## config.mk

```make
export PLATFORM = asap7
export DESIGN_NAME = dccm_arbiter
export DESIGN_NICKNAME = d
export VERILOG_FILES = /design/src/rtl/dccm_arbiter.sv
export SDC_FILE = /design/constraint.sdc
export NUM_CORES = 1
export LEC_CHECK = 0
export ABC_AREA = 1
export BUFFER_PORTS_ARGS = -buffer_cell BUFx2_ASAP7_75t_R
export CAP_MARGIN = 20
export CORE_MARGIN = 1
export CORE_UTILIZATION = 35
export CORNER = WC
export CTS_CLUSTER_DIAMETER = 8
export DETAILED_ROUTE_END_ITERATION = 10
export PLACE_DENSITY = 0.89
export SKIP_CTS_REPAIR_TIMING = 1
export SLEW_MARGIN = 10
export SYNTH_ARGS = -nofsm -noshare
export SYNTH_HDL_FRONTEND = slang
export SYNTH_SLANG_ARGS = --single-unit
```

## constraint.sdc

```tcl
# times in ps, capacitances in fF
create_clock -name clk_i -period 550 [get_ports clk_i]
set_input_delay 55 -clock clk_i [delete_from_list [all_inputs] [get_ports clk_i]]
set_output_delay 55 -clock clk_i [all_outputs]
set_load 10 [all_outputs]
```

## src/rtl/dccm_arbiter.sv

```systemverilog
// dccm_arbiter: shares one single-ported DFFRAM between two SRAM-style
// requesters. The arbiter grants at most one access per cycle. It uses
// round-robin with a bounded burst allowance. Bit write masks become byte
// enables, and one-cycle read data is steered back to the issuing port.
module dccm_arbiter #(
  parameter int AW       = 12,
  parameter int DW       = 32,
  parameter int MaxBurst = 2
) (
  input  logic            clk_i,
  input  logic            rst_i,
  input  logic            a_req_i,
  output logic            a_gnt_o,
  input  logic            a_we_i,
  input  logic [AW-1:0]   a_addr_i,
  input  logic [DW-1:0]   a_wdata_i,
  input  logic [DW-1:0]   a_wmask_i,
  output logic [DW-1:0]   a_rdata_o,
  output logic            a_rvalid_o,
  input  logic            b_req_i,
  output logic            b_gnt_o,
  input  logic            b_we_i,
  input  logic [AW-1:0]   b_addr_i,
  input  logic [DW-1:0]   b_wdata_i,
  input  logic [DW-1:0]   b_wmask_i,
  output logic [DW-1:0]   b_rdata_o,
  output logic            b_rvalid_o,
  output logic            mem_en_o,
  output logic [DW/8-1:0] mem_we_o,
  output logic [DW-1:0]   mem_di_o,
  output logic [AW-1:0]   mem_a_o,
  input  logic [DW-1:0]   mem_do_i
);

  localparam int CW = $clog2(MaxBurst + 1);
  localparam int NB = DW / 8;
  localparam logic [CW-1:0] CNT_MAX = CW'(MaxBurst);
  localparam logic [CW-1:0] CNT_ONE = CW'(1);

  typedef enum logic {
    OWN_A = 1'b0,
    OWN_B = 1'b1
  } owner_t;

  owner_t          owner_q, owner_next, gnt_owner;
  logic [CW-1:0]   cnt_q, cnt_next;
  logic            rd_a_q, rd_b_q;
  logic            gnt_a, gnt_b;
  logic            sel_we;
  logic [DW-1:0]   sel_wmask;

  // Grant decision: the owner keeps the memory while its burst allowance
  // lasts, and a lone requester is always served. Nothing is granted in reset.
  always_comb begin
    gnt_a = 1'b0;
    gnt_b = 1'b0;
    if (!rst_i) begin
      if (a_req_i && b_req_i) begin
        if (cnt_q < CNT_MAX) begin
          gnt_a = (owner_q == OWN_A);
          gnt_b = (owner_q == OWN_B);
        end else begin
          gnt_a = (owner_q == OWN_B);
          gnt_b = (owner_q == OWN_A);
        end
      end else begin
        gnt_a = a_req_i;
        gnt_b = b_req_i;
      end
    end
  end

  // Next owner/burst count. An idle cycle clears the burst but keeps the owner.
  // If the owner is granted again, its count saturates. A new owner starts at 1.
  always_comb begin
    owner_next = owner_q;
    cnt_next   = cnt_q;
    gnt_owner  = gnt_b ? OWN_B : OWN_A;
    if (!gnt_a && !gnt_b) begin
      cnt_next = '0;
    end else if (gnt_owner == owner_q) begin
      cnt_next = (cnt_q == CNT_MAX) ? CNT_MAX : cnt_q + CNT_ONE;
    end else begin
      owner_next = gnt_owner;
      cnt_next   = CNT_ONE;
    end
  end

  // Arbitration state and read-return flags.
  always_ff @(posedge clk_i) begin
    if (rst_i) begin
      owner_q <= OWN_A;
      cnt_q   <= '0;
      rd_a_q  <= 1'b0;
      rd_b_q  <= 1'b0;
    end else begin
      owner_q <= owner_next;
      cnt_q   <= cnt_next;
      rd_a_q  <= gnt_a && !a_we_i;
      rd_b_q  <= gnt_b && !b_we_i;
    end
  end

  assign a_gnt_o  = gnt_a;
  assign b_gnt_o  = gnt_b;
  assign mem_en_o = gnt_a | gnt_b;

  // Port A drives the address and data buses unless B holds the grant.
  assign mem_a_o   = gnt_b ? b_addr_i  : a_addr_i;
  assign mem_di_o  = gnt_b ? b_wdata_i : a_wdata_i;
  assign sel_wmask = gnt_b ? b_wmask_i : a_wmask_i;
  assign sel_we    = (gnt_a && a_we_i) || (gnt_b && b_we_i);

  // A byte is written when any of its mask bits is set.
  generate
    for (genvar gi = 0; gi < NB; gi++) begin : g_byte_we
      assign mem_we_o[gi] = sel_we && (|sel_wmask[8*gi +: 8]);
    end
  endgenerate

  // Read data goes to both ports, and only the issuer's rvalid rises. The
  // rvalid is masked while reset is asserted. A read granted just before
  // reset therefore never shows a response.
  assign a_rdata_o  = mem_do_i;
  assign b_rdata_o  = mem_do_i;
  assign a_rvalid_o = rd_a_q && !rst_i;
  assign b_rvalid_o = rd_b_q && !rst_i;

endmodule
```

==> run summary, run 1 <==
Run status: complete, no violations
Kind of critical path: flop to primary output
Reg2Reg Launch Point: owner_q
WL final: 825 um
Vias: 2808
Synth Register Bits: 5
Leak Pwr: 0.434 uW
Area of the multi-input gates: 16.7 um2
Residual DRC count: 0
Final Hold Fails: 0
First-pass GRT wire length: 1.26 mm
Most common cell after layout, fill and taps aside: BUFx2
Worst hold path type: primary input to flop
Gp weighted congestion: 0.634
CTS tree: done
CP arrival: 466 ps
Starting Density: 36.4%
Layout Cells excl Fill: 521
R2R cell count: 6
Io pins: 307
Final Total Pwr: 99.8 uW
Ys Warns: 1
Fin nets: 650
Crit Path Max Fanout: 57
Port-buffer cells: 210
Worst-Margin Slew: 155 ps
P&R area growth vs syn: 44.9%
Worst skew pair latency: 51 ps
Worst-case vdd ir drop: 0.000560 V
Setup TNS: 0 ps
Initial DRC Count: 51
WHS: 22.3 ps
Largest net degree at the start of global routing: 58
Slew headroom: 51.7%
CP max stage delay: 104 ps
Net Count, Synth: 508
CTS clk-pin slew, worst paths: 17 ps
RSZ-0062 raised after global routing: false
Clock Skews: 2.25 ps
Cell Area, Placed: 37.9 um2
GRT Util Overall: 8.49%
Worst Hold Launch: b_we_i
Ratio of cells with drive above 1 in the final layout: 48.4%
Worst path required time: 495 ps
CTS HTree Levels: 1
Number of global-route vias before repair: 2933
Via density: 5.39
Most frequent cells in the layout: 214 x BUFx2, 110 x NOR2x1, 52 x INVx1, 46 x AO21x1, 18 x NAND2x1
Global route overflow: 0
Design Area, Final: 38.2 um2
Max Cap Violations: 0
Die area: 114 um2
# rows: 31
Worst hold endpoint: rd_b_q
HPWL Detailed: 772 um
Ant. Diodes: 0
CTS buffer count: 3
Slowest-stage cell, CP: DFFHQNx1
Tmin final: 521 ps
Post-synth cell types: 19
Core area: 72.3 um2
Setup-failing EPs final: 0
Die height: 10.7 um
Period Utilization, post-route: 94.7%
Register area: 1.46 um2
DR pass1 iterations: 2
Root Buffer: BUFx2
Reg-to-reg endpoint: cnt_q[1]
Synth Instances: 318
Fillers: 379
Placed cells: 517
Clock sinks: 5
Fmax: 1920 MHz
Hold path cells: 2
Slew Limit Fails: 0
Cell Pwr Density: 2610 nW/um2
Critical Path Source Type: flop
Crit path cell chain: XOR2x2 -> OAI21x1 -> BUFx6f -> NOR2x1 -> AO21x1 -> BUFx2
Width of the chip: 10.7 um
Clock buffer depth: 2
Post-synthesis instance area: 26.3 um2
DRT antenna net count: 0
Syn Area/Cell: 0.0828 um2
Share of the yosys chip area belonging to registers: 5.53%
Reg2Reg Setup Slack: 187 ps
Routed wire per std cell: 1.58 um
Crit. End Element: primary output
layer usage:
layer | vias up | track usage (%) | wire, um
M1 | 1160 | - | -
M2 | 1213 | 14.7 | 230
M3 | 257 | 15.7 | 314
M4 | 137 | 6.17 | 170
M5 | 39 | 4.16 | 89
M6 | 2 | 2.18 | 20
M7 | - | 0 | 0
through the flow:
stage	utilization, %	setup slack [ps]
after detailed placement	52.4	86.8
after floorplan	-	89.4
after global routing	52.8	13.1
after global placement	52.4	94.5
after CTS	52.8	28.1
final	52.8	29.1
worst max path at each step:
| stage | from | end | slack [ps] | cells after the start |
|---|---|---|---|---|
| 2_1_floorplan | cnt_q[1] | mem_we_o[0] | 89 | 5 |
| 3_3_place_gp | cnt_q[1] | mem_we_o[0] | 95 | 7 |
| 3_5_place_dp | cnt_q[1] | mem_we_o[3] | 87 | 7 |
| 4_1_cts | cnt_q[1] | mem_we_o[0] | 28 | 7 |
| 5_1_grt | cnt_q[1] | mem_we_o[3] | 13 | 7 |
| 6_report | cnt_q[1] | mem_a_o[10] | 29 | 6 |
where the power goes:
group	total (uW)	switching, uW	internal, uW
clock	8.77	3.11	5.65
combinational	80.9	51.6	28.9
sequential	10.2	0.699	9.45
critical path, delay by kind of cell (launching register included):
kind / cells / cell delay [ps]
buffers and inverters: 2 / 124
AND/OR/NAND/NOR: 1 / 37
AO/OA/AOI/OAI: 2 / 67
flip-flops: 1 / 104
XOR/XNOR: 1 / 54
cell usage after synthesis, drive strengths merged:
cell type	number	share of area, %
NOR2	111	37
BUF	75	22
INV	53	8.9
AO21	46	15
NAND2	19	6.5
DFFHQN	5	5.5
OAI21	3	1.3
AOI21	2	0.89
AND2	1	0.33
AOI211	1	0.66
XNOR2	1	0.61
XOR2	1	0.61
flip-flops by register name, indices dropped and copies added, names as in the netlist:
| name | cells |
|---|---|
| cnt_q | 2 |
| owner_q | 1 |
| rd_a_q | 1 |
| rd_b_q | 1 |
cell type report:
type | count | area share [%]
Timing Repair Buffer | 212 | 40.9
Sequential cell | 5 | 3.82
Clock buffer | 4 | 0.764
Multi-Input combinational cell | 185 | 43.7
Inverter | 53 | 6.11
Tap cell | 62 | 4.74
cells by family (layout without fill, tap and decap cells):
group,Yosys count,after routing,synth area share (%)
buf+inv,128,269,31.2
xor+xnor,2,2,1.22
simple gates,131,131,43.9
compound gates,52,52,18.2
flops,5,5,5.53
(Power assumes the default switching activity.)
==> run 2: changes to the inputs <==
--- a/config.mk
+++ b/config.mk
@@ -8,12 +8,15 @@
 export ABC_AREA = 1
 export BUFFER_PORTS_ARGS = -buffer_cell BUFx2_ASAP7_75t_R
 export CAP_MARGIN = 20
+export CELL_PAD_IN_SITES_DETAIL_PLACEMENT = 0
+export CELL_PAD_IN_SITES_GLOBAL_PLACEMENT = 1
 export CORE_MARGIN = 1
-export CORE_UTILIZATION = 35
+export CORE_UTILIZATION = 20
 export CORNER = WC
+export CTS_BUF_LIST = BUFx16f_ASAP7_75t_R
 export CTS_CLUSTER_DIAMETER = 8
 export DETAILED_ROUTE_END_ITERATION = 10
-export PLACE_DENSITY = 0.89
+export PLACE_DENSITY_LB_ADDON = 0.1
 export SKIP_CTS_REPAIR_TIMING = 1
 export SLEW_MARGIN = 10
 export SYNTH_ARGS = -nofsm -noshare
==> run summary, run 2 (synthesis gave the netlist of run 1 again) <==
Run status: complete, no violations
Vias: 2651
Leak Pwr: 0.454 uW
Final core occ: 30.6%
Initial DRC Count: 43
Clock Skews: 0.611 ps
Crit Path Max Fanout: 46
Fin nets: 652
Cell Area, Placed: 38.7 um2
Reg2Reg Launch Point: cnt_q[1]
HPWL Detailed: 718 um
DR pass1 iterations: 4
Routed wire per std cell: 1.42 um
Final Hold Fails: 0
Worst-case vdd ir drop: 0.00166 V
Global route overflow: 0
Fmax: 1970 MHz
Width of the chip: 13.5 um
Slew headroom: 66.0%
Tmin final: 509 ps
RSZ-0062 raised after global routing: false
Die area: 182 um2
Setup-failing EPs final: 0
Die height: 13.5 um
Gp weighted congestion: 0.561
Kind of critical path: flop to primary output
GRT Util Overall: 4.88%
Worst hold path type: primary input to flop
Setup TNS: 0 ps
Design Area, Final: 39.7 um2
First-pass GRT wire length: 1.16 mm
Max Cap Violations: 0
Most common cell after layout, fill and taps aside: BUFx2
Port-buffer cells: 210
Critical Path Source Type: flop
CTS clk-pin slew, worst paths: 10 ps
Root Buffer: BUFx16f
Ratio of cells with drive above 1 in the final layout: 48.4%
Worst Hold Launch: a_we_i
Starting Density: 20.3%
Most frequent cells in the layout: 211 x BUFx2, 110 x NOR2x1, 53 x INVx1, 46 x AO21x1, 18 x NAND2x1
M3 WL post-DR: 229 um
CTS tree: done
Number of global-route vias before repair: 2733
Core area: 130 um2
Worst-Margin Slew: 109 ps
Max reg flops: 2
CTS HTree Levels: 1
Worst setup path start: cnt_q[1]
Io pins: 307
CTS buffer count: 3
Worst path required time: 495 ps
Clock buffer depth: 2
Residual DRC count: 0
Period Utilization, post-route: 92.5%
Ant. Diodes: 0
WL final: 773 um
Largest register by flop count: cnt_q
Cell Pwr Density: 3170 nW/um2
# rows: 42
Worst skew pair latency: 47 ps
Slew Limit Fails: 0
Clock sinks: 5
CP arrival: 454 ps
P&R area growth vs syn: 50.6%
Largest net degree at the start of global routing: 47
M2 wire length: 265 um
DRT antenna net count: 0
M4 WL: 162 um
Via density: 4.86
Crit. End Element: primary output
run 2: changes by cell type in the layout (fill, tap and decap cells not counted):
| cell | before | now |
|---|---|---|
| BUFx16f | 0 | 3 |
| BUFx2 | 214 | 211 |
| BUFx5 | 0 | 2 |
| BUFx6f | 2 | 1 |
| INVx1 | 52 | 53 |
run 2: per-stage QoR:
stage / worst slack [ps] / hold WS, ps / power [uW] / std cells
2_1_floorplan: 89.4 / 50.2 / 94.1 / 318
6_report: 41.3 / 27.3 / 126 / 545
3_5_place_dp: 91.8 / 78.0 / 91.5 / 541
5_1_grt: 21.7 / 29.6 / 130 / 545
3_3_place_gp: 97.9 / 77.9 / 91.6 / 541
4_1_cts: 39.0 / 27.6 / 127 / 545
run 2: final timing paths:
path	end	slack (ps)	cells past startpoint
setup / recovery	mem_a_o[8]	41	6
hold / removal	rd_a_q	27	2
setup reg to reg	cnt_q[1]	192	6
hold reg to reg	cnt_q[1]	98	2
run 2: report_power, final:
group          internal, uW  switching, uW  total [uW]
Clock                  29.6           5.75        35.3
Combinational          29.0           51.0        80.5
Sequential             9.52          0.683        10.2
Total                  68.1           57.5         126
run 2: critical path, cell delays in order, from the launching register on:
cell and delay [ps]:
DFFHQNx1 101, XOR2x2 53, OAI21x1 42, BUFx6f 76
NOR2x1 32, AO21x1 36, BUFx2 54
run 2: cell type report:
type	count	area, um2
clock buffer	3	0.962
clock inverter	1	0.0437
fill	705	90.1
inverter	53	2.33
multi-input combinational	185	16.7
sequential	5	1.46
tap	84	2.45
timing repair buffer	214	15.8
run 2: per-layer routing:
metal  vias up  part of all wire (%)  track usage [%]
M3         236                    30             7.01
M6           2                  0.65            0.495
M1        1164                     -                -
M7           -                     0                0
M5          41                    14             3.55
M2        1060                    34             9.50
M4         148                    21             4.39
==> run 3: changes to the inputs <==
--- a/config.mk
+++ b/config.mk
@@ -10,8 +10,8 @@
 export CAP_MARGIN = 20
 export CELL_PAD_IN_SITES_DETAIL_PLACEMENT = 0
 export CELL_PAD_IN_SITES_GLOBAL_PLACEMENT = 1
-export CORE_MARGIN = 1
-export CORE_UTILIZATION = 20
+export CORE_MARGIN = 3
+export CORE_UTILIZATION = 19
 export CORNER = WC
 export CTS_BUF_LIST = BUFx16f_ASAP7_75t_R
 export CTS_CLUSTER_DIAMETER = 8
==> constraint.sdc (replaced) <==
# times in ps, capacitances in fF
create_clock -name clk_i -period 490 [get_ports clk_i]
set_input_delay 49 -clock clk_i [delete_from_list [all_inputs] [get_ports clk_i]]
set_output_delay 49 -clock clk_i [all_outputs]
set_load 10 [all_outputs]
==> run summary, run 3 (synthesis gave the netlist of run 1 again) <==
Most frequent cells in the layout: 213 x BUFx2, 110 x NOR2x1, 53 x INVx1, 46 x AO21x1, 18 x NAND2x1
Flop pwr share: 7.8%
Port-buffer cells: 210
Crit. End Element: primary output
Fmax: 2130 MHz
R2R cell count: 6
Clock buffer depth: 2
DP Worst Slack: 42.5 ps
First-pass GRT wire length: 1.67 mm
# rows: 42
Leak Pwr: 0.457 uW
Vias: 2720
Largest register by flop count: cnt_q
Share of total power in the clock network: 27.9%
Cell Pwr Density: 3590 nW/um2
Comb power frac: 64.3%
CTS HTree Levels: 1
Worst hold path type: primary input to flop
Die height: 17.8 um
Root Buffer: BUFx16f
Run status: complete, no violations
Number of global-route vias before repair: 2577
Fillers: 701
Kind of critical path: flop to primary output
Max Cap Violations: 0
M4 WL: 385 um
M2 wire length: 381 um
Routed wire per std cell: 2.26 um
CTS clk-pin slew, worst paths: 10 ps
Area of the multi-input gates: 16.7 um2
Worst Hold Launch: a_we_i
WHS: 21.2 ps
Tmin final: 470 ps
Core area: 133 um2
Reg2Reg Setup Slack: 146 ps
Slew Limit Fails: 0
Final Hold Fails: 0
Starting Density: 19.8%
HPWL Detailed: 1.18 mm
Via density: 4.97
Switching share of total power: 46.0%
Reg2Reg Launch Point: owner_q
Placed cells: 543
Register area: 1.46 um2
Critical Path Source Type: flop
Slew headroom: 69.5%
DR pass1 iterations: 4
Gp weighted congestion: 0.538
GRT Util Overall: 4.44%
Crit Path Max Fanout: 29
Die area: 316 um2
Largest net degree at the start of global routing: 44
CTS tree: done
Worst setup path start: owner_q
Setup-failing EPs final: 0
DRT antenna net count: 0
CP arrival: 421 ps
Reg-to-reg endpoint: cnt_q[1]
Residual DRC count: 0
Clock sinks: 5
Worst-Margin Slew: 97.6 ps
Ant. Diodes: 0
Int Pwr: 76.7 uW
Period Utilization, post-route: 95.9%
Hold path cells: 2
RSZ-0062 raised after global routing: false
Io pins: 307
Clock Skews: 0.893 ps
Worst hold endpoint: rd_a_q
CTS buffer count: 3
Ratio of cells with drive above 1 in the final layout: 48.6%
Max reg flops: 2
M3 WL post-DR: 277 um
Width of the chip: 17.8 um
Initial DRC Count: 29
Final worst slack: 20.2 ps
Global route overflow: 0
Worst skew pair latency: 47 ps
WL final: 1.23 mm
Most common cell after layout, fill and taps aside: BUFx2
Setup TNS: 0 ps
Layout Cells excl Fill: 547
P&R area growth vs syn: 51.3%
Fin nets: 654
Worst path required time: 441 ps
Worst-case vdd ir drop: 0.000874 V
Psw: 65.8 uW
-- run 3: changes by cell type in the layout (fill, tap and decap cells not counted), sizes merged --
cell / previous run / this run
BUF: 217 / 219
-- run 3: per-stage QoR --
step	util [%]	cell area (um2)	total power, uW
after floorplan	-	26.3	106
after global placement	29.2	38.8	104
after detailed placement	29.2	38.8	104
after CTS	29.9	39.8	144
after global routing	30.0	39.9	148
final	30.0	39.9	143
-- run 3: worst max path at each step --
stage,slack [ps],end,cells past startpoint
2_1_floorplan,35,mem_we_o[0],5
3_3_place_gp,47,mem_di_o[21],9
3_5_place_dp,43,mem_di_o[19],9
4_1_cts,2,mem_di_o[18],6
5_1_grt,4,mem_di_o[22],6
6_report,20,mem_di_o[18],6
-- run 3: power groups by stage --
stage	Combinational, uW	Sequential [uW]	Clock (uW)
after floorplan	94.1	11.6	0
after global placement	93.1	11.3	0
after detailed placement	92.9	11.3	0
after CTS	93.1	11.1	40.2
after global routing	95.7	11.1	41.3
final	92.0	11.1	39.9
-- run 3: area by class of cell --
class | count | area share, %
timing repair buffer | 216 | 40.0
inverter | 53 | 5.85
tap | 84 | 6.14
clock inverter | 1 | 0.110
clock buffer | 3 | 2.41
sequential | 5 | 3.66
multi-input combinational | 185 | 41.8
-- run 3: worst max-delay path, stage by stage (launching register included) --
cell,delay [ps]
DFFHQNx1,79
XOR2x2,48
OAI21x1,42
BUFx4f,78
NOR2x1,31
AO21x1,36
BUFx2,55
-- run 3: layer usage --
metal | up-vias | track usage, % | share of wire (%)
M1 | 1168 | - | -
M7 | - | 0 | 0
M3 | 257 | 4.69 | 22
M4 | 164 | 7.13 | 31
M6 | 0 | 0.207 | 0.32
M5 | 27 | 3.94 | 15
M2 | 1104 | 7.27 | 31
